--- config.mk ---
export PLATFORM = ihp-sg13g2
export DESIGN_NAME = rx_pkt_fifo_ctrl_flat
export DESIGN_NICKNAME = d
export VERILOG_FILES = /design/src/rtl/rx_pkt_fifo_ctrl_if.sv /design/src/rtl/rx_pkt_fifo_ctrl.sv /design/src/flat_wrapper.sv
export SDC_FILE = /design/constraint.sdc
export NUM_CORES = 1
export LEC_CHECK = 0
export BUFFER_PORTS_ARGS = -buffer_cell sg13g2_buf_2
export CORE_UTILIZATION = 55
export DETAILED_ROUTE_END_ITERATION = 8
export GPL_ROUTABILITY_DRIVEN = 0
export PLACE_DENSITY = 0.95
export SLEW_MARGIN = 20
export SYNTH_ARGS = -nofsm -noshare
export SYNTH_HDL_FRONTEND = slang
export SYNTH_SLANG_ARGS = --single-unit
export TNS_END_PERCENT = 20
--- constraint.sdc ---
create_clock -name user_clk -period 2.35 [get_ports user_clk]
set_input_delay 0.47 -clock user_clk [delete_from_list [all_inputs] [get_ports user_clk]]
set_output_delay 0.47 -clock user_clk [all_outputs]
set_load 0.005 [all_outputs]
--- src/rtl/rx_pkt_fifo_ctrl_if.sv ---
// Bundles the loopback receive stream, the data FIFO write port and the status word.
// No latency of its own; master is the stream/FIFO side, slave is the controller.
// No backpressure on the stream; the FIFO side reports occupancy only.
interface rx_pkt_fifo_ctrl_if #(
    parameter int FIFO_AW = 9
);
    logic [63:0]      in_data;
    logic             in_valid;
    logic             in_eof;
    logic             cnt_clr;
    logic [FIFO_AW:0] fifo_count;
    logic             fifo_wr_en;
    logic [64:0]      fifo_din;
    logic [31:0]      status;

    modport master (
        output in_data, in_valid, in_eof, cnt_clr, fifo_count,
        input  fifo_wr_en, fifo_din, status
    );

    modport slave (
        input  in_data, in_valid, in_eof, cnt_clr, fifo_count,
        output fifo_wr_en, fifo_din, status
    );
endinterface

--- src/rtl/rx_pkt_fifo_ctrl.sv ---
// Admits whole receive packets into the {eof,data} FIFO, dropping or truncating as needed.
// Latency: one cycle from an accepted input word to the FIFO write strobe and status update.
// No backpressure: words that cannot be stored are discarded and counted, never stalled.
module rx_pkt_fifo_ctrl #(
    parameter int FIFO_AW       = 9,
    parameter int MAX_PKT_WORDS = 128,
    parameter int MARGIN        = 2
) (
    input  logic                user_clk,
    input  logic                user_rst_n,
    rx_pkt_fifo_ctrl_if.slave   bus
);
    localparam int WCW = $clog2(MAX_PKT_WORDS + 1);

    // Full depth and admission threshold, both at the FIFO count width.
    localparam logic [FIFO_AW:0] DEPTH    = {1'b1, {FIFO_AW{1'b0}}};
    localparam logic [FIFO_AW:0] ADMIT_TH = (FIFO_AW+1)'(MAX_PKT_WORDS + MARGIN);
    // word_cnt value at which the incoming word is the last one we may store.
    localparam logic [WCW-1:0]   LAST_CNT = WCW'(MAX_PKT_WORDS - 1);

    typedef enum logic [1:0] {
        IDLE = 2'd0,
        PASS = 2'd1,
        DROP = 2'd2
    } state_t;

    state_t         r_state;
    logic [WCW-1:0] r_word_cnt;
    logic           r_wr_en;
    logic [64:0]    r_din;
    logic [5:0]     r_ovs_cnt;
    logic [7:0]     r_drop_cnt;
    logic [15:0]    r_pkt_cnt;

    logic [FIFO_AW:0] w_free;
    logic             w_admit;
    logic             w_last;
    logic             w_pkt_evt;
    logic             w_drop_evt;
    logic             w_ovs_evt;

    // Free space is only sampled on a packet's first word; MARGIN absorbs occupancy lag.
    assign w_free  = DEPTH - bus.fifo_count;
    assign w_admit = (w_free >= ADMIT_TH);
    assign w_last  = (r_word_cnt == LAST_CNT);

    // Decode the counter events for the current input word.
    always_comb begin
        w_pkt_evt  = 1'b0;
        w_drop_evt = 1'b0;
        w_ovs_evt  = 1'b0;
        if (bus.in_valid) begin
            case (r_state)
                IDLE: begin
                    if (w_admit) w_pkt_evt  = bus.in_eof;
                    else         w_drop_evt = 1'b1;
                end
                PASS: begin
                    if (bus.in_eof) begin
                        w_pkt_evt = 1'b1;
                    end else if (w_last) begin
                        w_pkt_evt = 1'b1;
                        w_ovs_evt = 1'b1;
                    end
                end
                default: ;
            endcase
        end
    end

    // Packet FSM with registered FIFO write port; an in-packet eof always wins over truncation.
    always_ff @(posedge user_clk or negedge user_rst_n) begin
        if (!user_rst_n) begin
            r_state    <= IDLE;
            r_word_cnt <= '0;
            r_wr_en    <= 1'b0;
            r_din      <= '0;
        end else begin
            r_wr_en <= 1'b0;
            case (r_state)
                IDLE: begin
                    if (bus.in_valid) begin
                        if (w_admit) begin
                            r_wr_en    <= 1'b1;
                            r_din      <= {bus.in_eof, bus.in_data};
                            r_word_cnt <= WCW'(1);
                            r_state    <= bus.in_eof ? IDLE : PASS;
                        end else begin
                            r_state    <= bus.in_eof ? IDLE : DROP;
                        end
                    end
                end
                PASS: begin
                    if (bus.in_valid) begin
                        r_wr_en    <= 1'b1;
                        r_word_cnt <= r_word_cnt + WCW'(1);
                        if (bus.in_eof) begin
                            r_din   <= {1'b1, bus.in_data};
                            r_state <= IDLE;
                        end else if (w_last) begin
                            // Truncate: close the stored packet and discard the tail.
                            r_din   <= {1'b1, bus.in_data};
                            r_state <= DROP;
                        end else begin
                            r_din   <= {1'b0, bus.in_data};
                        end
                    end
                end
                DROP: begin
                    if (bus.in_valid && bus.in_eof) r_state <= IDLE;
                end
                default: r_state <= IDLE;
            endcase
        end
    end

    // Status counters: clear has priority, so an event coinciding with it is lost.
    always_ff @(posedge user_clk or negedge user_rst_n) begin
        if (!user_rst_n) begin
            r_pkt_cnt  <= '0;
            r_drop_cnt <= '0;
            r_ovs_cnt  <= '0;
        end else if (bus.cnt_clr) begin
            r_pkt_cnt  <= '0;
            r_drop_cnt <= '0;
            r_ovs_cnt  <= '0;
        end else begin
            if (w_pkt_evt)                       r_pkt_cnt  <= r_pkt_cnt + 16'd1;
            if (w_drop_evt && (r_drop_cnt != '1)) r_drop_cnt <= r_drop_cnt + 8'd1;
            if (w_ovs_evt && (r_ovs_cnt != '1))   r_ovs_cnt  <= r_ovs_cnt + 6'd1;
        end
    end

    assign bus.fifo_wr_en = r_wr_en;
    assign bus.fifo_din   = r_din;
    assign bus.status     = {r_state, r_ovs_cnt, r_drop_cnt, r_pkt_cnt};

endmodule

--- src/flat_wrapper.sv ---
// flat-port wrapper written by rule: the top's interface ports become plain ports
module rx_pkt_fifo_ctrl_flat 
#(
    parameter int FIFO_AW       = 9,
    parameter int MAX_PKT_WORDS = 128,
    parameter int MARGIN        = 2
)
  (user_clk, user_rst_n, bus_in_data, bus_in_valid, bus_in_eof, bus_cnt_clr, bus_fifo_count, bus_fifo_wr_en, bus_fifo_din, bus_status);
  rx_pkt_fifo_ctrl_if #(.FIFO_AW(FIFO_AW)) bus_i ();
  input  logic user_clk;
  input  logic user_rst_n;
  input wire logic [$bits(bus_i.in_data)-1:0] bus_in_data;
  input wire logic [$bits(bus_i.in_valid)-1:0] bus_in_valid;
  input wire logic [$bits(bus_i.in_eof)-1:0] bus_in_eof;
  input wire logic [$bits(bus_i.cnt_clr)-1:0] bus_cnt_clr;
  input wire logic [$bits(bus_i.fifo_count)-1:0] bus_fifo_count;
  output wire logic [$bits(bus_i.fifo_wr_en)-1:0] bus_fifo_wr_en;
  output wire logic [$bits(bus_i.fifo_din)-1:0] bus_fifo_din;
  output wire logic [$bits(bus_i.status)-1:0] bus_status;
  assign bus_i.in_data = bus_in_data;
  assign bus_i.in_valid = bus_in_valid;
  assign bus_i.in_eof = bus_in_eof;
  assign bus_i.cnt_clr = bus_cnt_clr;
  assign bus_i.fifo_count = bus_fifo_count;
  assign bus_fifo_wr_en = bus_i.fifo_wr_en;
  assign bus_fifo_din = bus_i.fifo_din;
  assign bus_status = bus_i.status;
  rx_pkt_fifo_ctrl #(.FIFO_AW(FIFO_AW), .MAX_PKT_WORDS(MAX_PKT_WORDS), .MARGIN(MARGIN)) u_core (.user_clk(user_clk), .user_rst_n(user_rst_n), .bus(bus_i));
endmodule
Word-level counts from Yosys, hierarchy flattened:

Cells that the tools add are included.

* logic and storage cells: 73
* output and inout port bits: 98
* input bits: 79
* register bits: 106

* order comparisons: 1
* muxes and demuxes: 40
* add/sub/neg operators: 5
* reductions and logical operators: 10
* eq/ne operators: 10

Operators by type and width (number)
* two-way mux 65 bit: 5
* one-hot mux 65 bit (2 select lines): 1
* two-way mux 8 bit: 5
* two-way mux 16 bit: 2
* adder 16 x 1 -> 16 bit, second input constant: 1
* adder 8 x 1 -> 8 bit, second input constant: 2
* one-hot mux 8 bit (2 select lines): 1
* two-way mux 1 bit: 14
* two-way mux 2 bit: 7
* two-way mux 6 bit: 2
* >= comparator 10 x 8 -> 1 bit, second input constant: 1
* subtractor 10 bit, first input constant: 1
* == test 8 x 7 -> 1 bit, second input constant: 1
* != test 8 bit, second input constant: 1
* AND reduction 4 bit: 2
* nonzero test 2 bit: 4
* adder 6 x 1 -> 6 bit, second input constant: 1
* != test 6 bit, second input constant: 1
* one-hot mux 2 bit (3 select lines): 1
* != test 2 x 1 -> 1 bit, second input constant: 2
* != test 2 bit, second input constant: 2
* one-hot mux 1 bit (2 select lines): 2
* logical AND 1 bit: 3
* != test 3 x 2 -> 1 bit, second input constant: 1
* other kinds (3): 3

Logic depth before layout (Yosys ltp):

Gate-level depths: netlist of run 1.

* word-level depth: 8
* mapped depth: 9
* gate-level depth less buffers: 7

Worst setup path after synthesis of run 1:

Ideal clock, no wire load.

* path kind: input-to-reg
* start point: input port bus_fifo_count[4]
* end point: register u_core.r_pkt_cnt[13]
* path buffers: 1
* path slack: 0.914 ns
* arrival time: 1.314 ns
* cell stages on the path: 7
* cell sequence: nor4_1 nand4_1 nand3_1 inv_4 buf_4 nand4_1 mux2_1

* longest elaborated chain between the ends: 6

RTL lines
* start: declaration: line flat_wrapper.sv:16 `input wire logic [$bits(bus_i.fifo_count)-1:0] bus_fifo_count;`
* subtractor 10 bit: line rx_pkt_fifo_ctrl.sv:43 `assign w_free = DEPTH - bus.fifo_count;`
* >= comparator 10 x 8 -> 1 bit: line rx_pkt_fifo_ctrl.sv:44 `assign w_admit = (w_free >= ADMIT_TH);`
* two-way mux 1 bit: line rx_pkt_fifo_ctrl.sv:55 `if (w_admit) w_pkt_evt = bus.in_eof;`
* one-hot mux 1 bit (2 select lines): line rx_pkt_fifo_ctrl.sv:53 `case (r_state)`
* two-way mux 1 bit: line rx_pkt_fifo_ctrl.sv:52 `if (bus.in_valid) begin`
* nonzero test 2 bit (no line)
* end signal: assignment: line rx_pkt_fifo_ctrl.sv:128 `if (w_pkt_evt) r_pkt_cnt <= r_pkt_cnt + 16'd1;`
* end: declaration: line rx_pkt_fifo_ctrl.sv:33 `logic [15:0] r_pkt_cnt;`

Every way passes these cells.
A chain may end at the register's enable or synchronous reset.

Worst setup path in the final report of run 1:

* start point: register u_core.r_word_cnt[3]
* end point: register u_core.r_pkt_cnt[9]

* longest elaborated chain between the ends: 6

RTL lines
* start: declaration: line rx_pkt_fifo_ctrl.sv:28 `logic [WCW-1:0] r_word_cnt;`
* start signal: assignment: line rx_pkt_fifo_ctrl.sv:96 `r_word_cnt <= r_word_cnt + WCW'(1);`
* == test 8 x 7 -> 1 bit: line rx_pkt_fifo_ctrl.sv:45 `assign w_last = (r_word_cnt == LAST_CNT);`
* two-way mux 1 bit: line rx_pkt_fifo_ctrl.sv:61 `end else if (w_last) begin`
* two-way mux 1 bit: line rx_pkt_fifo_ctrl.sv:59 `if (bus.in_eof) begin`
* one-hot mux 1 bit (2 select lines): line rx_pkt_fifo_ctrl.sv:53
* two-way mux 1 bit: line rx_pkt_fifo_ctrl.sv:52
* nonzero test 2 bit (no line)

Every way passes these cells.

==> impl_metrics.toml, run 1 <==
[layout]
postLayoutCellArea_um2 = 10930
area_growth_syn_to_layout_pct = 23.70
nNetsFinal = 710
seq_area_um2 = 5193
layout-drive-gt1-share = 0.3181
n_fill_cell = 647
antennaDiodeCount = 0
final_core_util = 0.6940
multi_input_area_um2 = 3306
finalNonFillerCells = 635

[sta]
fin_ws_ps = 770.1
finalSetupViolCount = 0
hold_viol = 0
min_period_ps = 1580
final_max_slew_viol_count = 0
rsz0062_at_grt = "no"
tightest_slew_ps = 286.1
fin_crit_sh = 0.6723
fin_setup_tns_ps = 0
fmax_ghz = 0.6330
drv_fanout = 1
relSlewSlack = 0.8859
fin_skew_ps = 3.763

[pwr]
p_leak_nw = 390.8
ir_worst_vdd_uv = 4985
intPower_mw = 3.467
swShare = 0.1788
switchingPower_mw = 0.7548
pwr-share-comb = 0.117
seq_power_share = 0.657
clkPwrFrac = 0.226
power.density_nw_per_um2 = 386.3

[synth]
synth.net_count = 494
synth_seq_area_share = 0.5878
syn-cell-area_um2 = 8834
synth_cell_types = 32
yosysWarnings = 1
syn_area_per_cell_um2 = 21.29
syn_inst = 415
synth_seq_cells = 106

[clock_tree]
cts_root_buf = "buf_4"
cts_inserted_buffers = 17
ctsHtreeMaxLevel = 4
cts_sinks = 106
cts.path.max_buffers = 2
hold_buffers = 0
tritoncts = "built"
post-cts-setup-buffers = 0
clk_pin_slew_ps = 40
cts.repair.resized = 0
insertion_delay_ps = 340

[worst_setup_path]
cp.arrival_ps = 1790
endpoint_kind = "flop"
crit_path_start_kind = "flop"
path_class = "reg -> reg"
required_ps = 2560
cp_max_fo = 8

[drt]
metal3_length_um = 8848
drt-total-wl_um = 19400
routedLengthmetal2_um = 10070
routedWlPerCell_um = 30.55
viasPerCell = 6.112
post-route-drc-count = 0
metal4WireLength_um = 476
drtPass1Iterations = 4
vias = 3881
drtIter0Drc = 285
antenna_left = 0

[status]
violations = "fanout limit"
status = "complete, but fails checks"

[grt]
grt_pass1_vias = 3963
grt_usage = 0.09872
antenna_found_initial = 0
grt_max_degree = 17
grt_pass1_wl_um = 29280
grt_remaining_overflow = 0

[placed_design]
dp_hpwl_um = 15360
io_buffers = 176
dpl_cell_area_um2 = 10500
place_ws_ps = 491.9
placed_cells = 612

[die]
die_x_um = 161.7
nWellTaps = 0
ios = 177
start_util = 0.5610
die_h_um = 161.7
fp.coreArea_um2 = 15750
dieArea_um2 = 26160
rows = 33

[run]
cap_viol_max_count = 0

[worst_hold_path]
worstHoldPathType = "reg -> reg"
==> flip-flops by register name (all words and copies together) (netlist names) <==
signal                 cells
u_core.bus.fifo_din       65
u_core.r_drop_cnt          8
u_core.bus.fifo_wr_en      1
u_core.r_ovs_cnt           6
u_core.r_word_cnt          8
u_core.r_state             2
u_core.r_pkt_cnt          16
==> power by group through the flow <==
stage / Clock (mW) / Combinational [mW] / Sequential [mW]
CTS: 0.970 / 0.498 / 2.77
detailed placement: 0 / 0.489 / 2.80
global route: 1.04 / 0.538 / 2.79
finish: 0.954 / 0.495 / 2.77
floorplan: 0 / 0.243 / 2.77
global placement: 0 / 0.470 / 2.78
==> metal layers <==
metal,track usage,share of wire
Metal2,0.2504,0.52
Metal3,0.1538,0.46
Metal4,0.001910,0.025
Metal5,0,0.00041
==> cells in the mapped netlist, drive strengths merged <==
cell	n	area (um^2)
nor4	4	54.43
inv	15	88.91
or2	1	9.072
mux2	80	1452
or3	6	76.20
nor2	27	196.0
and4	4	58.06
a21o	5	63.50
dfrbpq	106	5193
nor2b	22	199.6
nand3	19	172.4
nand3b	1	12.70
and3	2	25.40
and2	13	117.9
or4	2	29.03
a22oi	3	32.55
xor2	4	58.06
nor3	6	54.43
nand2b	4	36.29
buf	22	246.8
o21ai	21	190.5
nand2	10	76.20
nand4	23	250.4
a21oi	15	141.5
==> worst max-delay path, cell delays in order, from the launching register on <==
cell	delay, ps
dfrbpq_1	230
and4_1	240
nand4_1	260
nand2_2	150
buf_1	190
nand4_1	190
mux2_1	190
==> logic make-up (layout without fill, tap and decap cells) <==
| logic type | Yosys count | in the layout | synth area share |
|---|---|---|---|
| AOI/OAI and AO/OA | 44 | 44 | 0.04846 |
| xor gates and xnor gates | 4 | 4 | 0.006572 |
| buffers and inverters | 37 | 257 | 0.03800 |
| DFF | 106 | 106 | 0.5878 |
| muxes | 80 | 80 | 0.1643 |
| and+or+nand+nor | 144 | 144 | 0.1549 |
==> placed cells by master (no fill, tap or decap), types with 2 or more instances in the layout <==
cell      count
a21o_1        5
a21oi_1      14
a22oi_1       3
and2_1       13
and3_1        2
and4_1        4
buf_1        39
buf_2       180
buf_8        16
dfrbpq_1    106
inv_1        19
mux2_1       80
nand2_1       9
nand2b_1      4
nand3_1      19
nand4_1      23
nor2_1       27
nor2b_1      22
nor3_1        6
nor4_1        3
o21ai_1      21
or3_1         6
or4_1         2
xor2_1        4
==> worst paths after layout <==
check                                                     from                                  end  slack [ps]  depth (start not counted)
max                           u_core.r_word_cnt[3]$_DFFE_PN0P_      u_core.r_pkt_cnt[9]$_DFFE_PN0P_         770                          6
min                        u_core.bus.fifo_din[15]$_DFFE_PN0P_  u_core.bus.fifo_din[15]$_DFFE_PN0P_         320                          1
max reg2reg                   u_core.r_word_cnt[3]$_DFFE_PN0P_      u_core.r_pkt_cnt[9]$_DFFE_PN0P_         770                          6
min reg2reg                u_core.bus.fifo_din[15]$_DFFE_PN0P_  u_core.bus.fifo_din[15]$_DFFE_PN0P_         320                          1
max in group asynchronous                           user_rst_n  u_core.bus.fifo_din[25]$_DFFE_PN0P_        1270                          4
min in group asynchronous                           user_rst_n     u_core.r_pkt_cnt[13]$_DFFE_PN0P_         370                          1
==> stage by stage <==
stage / total power, mW / hold slack [ps]
after global routing: 4.369 / 288.6
after floorplan: 3.016 / 285.9
after CTS: 4.240 / 305.5
after detailed placement: 3.284 / 308.5
final: 4.222 / 317.0
after global placement: 3.254 / 290.0
==> area by class of cell <==
type,count,share of cell area
Clock buffer,17,0.03586
Multi-Input combinational cell,272,0.3025
Clock inverter,6,0.002989
Inverter,15,0.008136
Sequential cell,106,0.4752
Timing Repair Buffer,219,0.1753
Note: power is estimated with default switching activity, not from simulation.
==> run 2: changes to the inputs <==
--- a/config.mk
+++ b/config.mk
@@ -6,10 +6,10 @@
 export NUM_CORES = 1
 export LEC_CHECK = 0
 export BUFFER_PORTS_ARGS = -buffer_cell sg13g2_buf_2
-export CORE_UTILIZATION = 55
+export CORE_UTILIZATION = 46
 export DETAILED_ROUTE_END_ITERATION = 8
 export GPL_ROUTABILITY_DRIVEN = 0
-export PLACE_DENSITY = 0.95
+export PLACE_DENSITY = 0.87
 export SLEW_MARGIN = 20
 export SYNTH_ARGS = -nofsm -noshare
 export SYNTH_HDL_FRONTEND = slang
==> constraint.sdc (replaced) <==
create_clock -name user_clk -period 1.32 [get_ports user_clk]
set_input_delay 0.264 -clock user_clk [delete_from_list [all_inputs] [get_ports user_clk]]
set_output_delay 0.264 -clock user_clk [all_outputs]
set_load 0.005 [all_outputs]
==> impl_metrics.toml, run 2 (synthesis gave the netlist of run 1 again) <==
[layout]
mostFrequentLayoutCells = "buf_2 (181), dfrbpq_1 (104), mux2_1 (80)"
final_common_cell = "buf_2"
antennaDiodeCount = 0
nNetsFinal = 743
largest_reg_flops = 65
n_fill_cell = 933
layout-drive-gt1-share = 0.3308
postLayoutCellArea_um2 = 11360
area_growth_syn_to_layout_pct = 28.55

[placed_design]
dpl_cell_area_um2 = 10900
place_ws_ps = -127.4
dp_hpwl_um = 15860
io_buffers = 176

[worst_setup_path]
reg2regPathDepth = 6
crit_path_start_kind = "flop"
setup.worst_path.start = "u_core.r_word_cnt[2]$_DFFE_PN0P_"
required_ps = 1540
ff2ff_setup_slack_ps = 80
rr_startpoint = "u_core.r_word_cnt[2]$_DFFE_PN0P_"
crit_family = "simple AND/OR/NAND/NOR gates"
crit_path_cell_trace = "and4_1 > nand4_1 > nand2_2 > buf_2 > nand4_1 > mux2_1"
endpoint = "u_core.r_pkt_cnt[10]$_DFFE_PN0P_"
max_stage_delay_ps = 230
r2r_end = "u_core.r_pkt_cnt[10]$_DFFE_PN0P_"
cp_common_cell = "nand4_1"
path_class = "reg -> reg"
cp.arrival_ps = 1460
endpoint_kind = "flop"
cp_max_fo = 8
cp_num_buf_inv = 1
cp.depth = 6
cp_slowest_cell = "dfrbpq_1"

[drt]
drt-total-wl_um = 19450
post-route-drc-count = 0
antenna_left = 0
routedWlPerCell_um = 29.11
drtPass1Iterations = 4
viasPerCell = 6.003
drtIter0Drc = 184
vias = 4010

[sta]
tightest_slew_ps = 233.9
fin_ws_ps = 75.93
fin_crit_sh = 0.9425
hold_ws_ps = 116.2
fin_skew_ps = 2.671
drv_fanout = 1
fmax_ghz = 0.8038
fin_setup_tns_ps = 0
finalSetupViolCount = 0
relSlewSlack = 0.9067
min_period_ps = 1244
rsz0062_at_grt = "yes"
hold_viol = 0
final_max_slew_viol_count = 0

[grt]
grt_pass1_vias = 4151
grt_pass1_wl_um = 29960
grt_max_degree = 17
grt_remaining_overflow = 0
antenna_found_initial = 0
grt_usage = 0.08670

[die]
rows = 36
fp.coreArea_um2 = 18810
start_util = 0.4696
dieArea_um2 = 30130
ios = 177
die_h_um = 173.6
nWellTaps = 0
die_x_um = 173.6

[clock_tree]
hold_buffers = 0
tritoncts = "built"
insertion_delay_ps = 330
cts_sinks = 106
clk_pin_slew_ps = 40
cts_root_buf = "buf_4"
cts_inserted_buffers = 17
cts.path.max_buffers = 2
ctsHtreeMaxLevel = 4

[worst_hold_path]
worstHoldPathType = "in -> reg"
min_delay_path_depth = 2

[pwr]
swShare = 0.1763
pwr-share-comb = 0.126
seq_power_share = 0.652
p_leak_nw = 549.5
power.density_nw_per_um2 = 666.3
clkPwrFrac = 0.222
ir_worst_vdd_uv = 7381
intPower_mw = 6.232
switchingPower_mw = 1.334

[status]
status = "complete, but fails checks"
violations = "fanout limit"

[run]
cap_viol_max_count = 0
==> run 2: area by class of cell <==
class | instances | area (um^2) | area share
repair buffers | 252 | 2333 | 0.2055
multi-input cells | 272 | 3313 | 0.2917
inverters | 15 | 88.91 | 0.007829
flip-flops and latches | 106 | 5196 | 0.4576
clock inverters | 6 | 32.66 | 0.002876
clock buffers | 17 | 391.9 | 0.03451
==> run 2: per-stage QoR <==
step,std cells,utilization,total power [mW]
6_report,668,0.6037,7.567
2_1_floorplan,415,-,5.369
3_5_place_dp,645,0.5795,5.913
5_1_grt,668,0.6037,7.834
3_3_place_gp,645,0.5795,5.869
4_1_cts,668,0.6021,7.610
==> run 2: routing by layer <==
metal | global-route usage | routed length [um]
Metal2 | 0.2108 | 9689
Metal3 | 0.1433 | 9244
Metal4 | 0 | 507
Metal5 | 0 | 7
==> run 2: power groups by stage <==
stage	registers [mW]	logic [mW]	clock network (mW)
finish	4.93	0.954	1.68
detailed placement	4.97	0.945	0
global placement	4.96	0.911	0
global route	4.96	1.03	1.84
CTS	4.93	0.955	1.73
floorplan	4.94	0.432	0
==> run 2: worst reg2reg max path: cells and delay by family (launching register included) <==
family	cells	stage delay, ps
buffers and inverters	1	130
AND/OR/NAND/NOR	4	600
flip-flops	1	230
multiplexers	1	160
==> run 2: how the worst min path moves through the flow <==
stage                                                start                                  end
after CTS                                  bus_in_data[31]  u_core.bus.fifo_din[31]$_DFFE_PN0P_
after global routing                       bus_in_data[29]  u_core.bus.fifo_din[29]$_DFFE_PN0P_
after detailed placement   u_core.r_ovs_cnt[5]$_DFFE_PN0P_      u_core.r_ovs_cnt[5]$_DFFE_PN0P_
final                                       bus_in_data[6]   u_core.bus.fifo_din[6]$_DFFE_PN0P_
after floorplan           u_core.r_word_cnt[4]$_DFFE_PN0P_     u_core.r_word_cnt[4]$_DFFE_PN0P_
after global placement     u_core.r_ovs_cnt[5]$_DFFE_PN0P_      u_core.r_ovs_cnt[5]$_DFFE_PN0P_
==> run 2: repair_timing <==
action | in CTS | in global routing
setup buffers | 0 | 0
pin swaps | 0 | 1
endpoints found under the setup margin | 1 | 16
gates resized for setup | 1 | 7
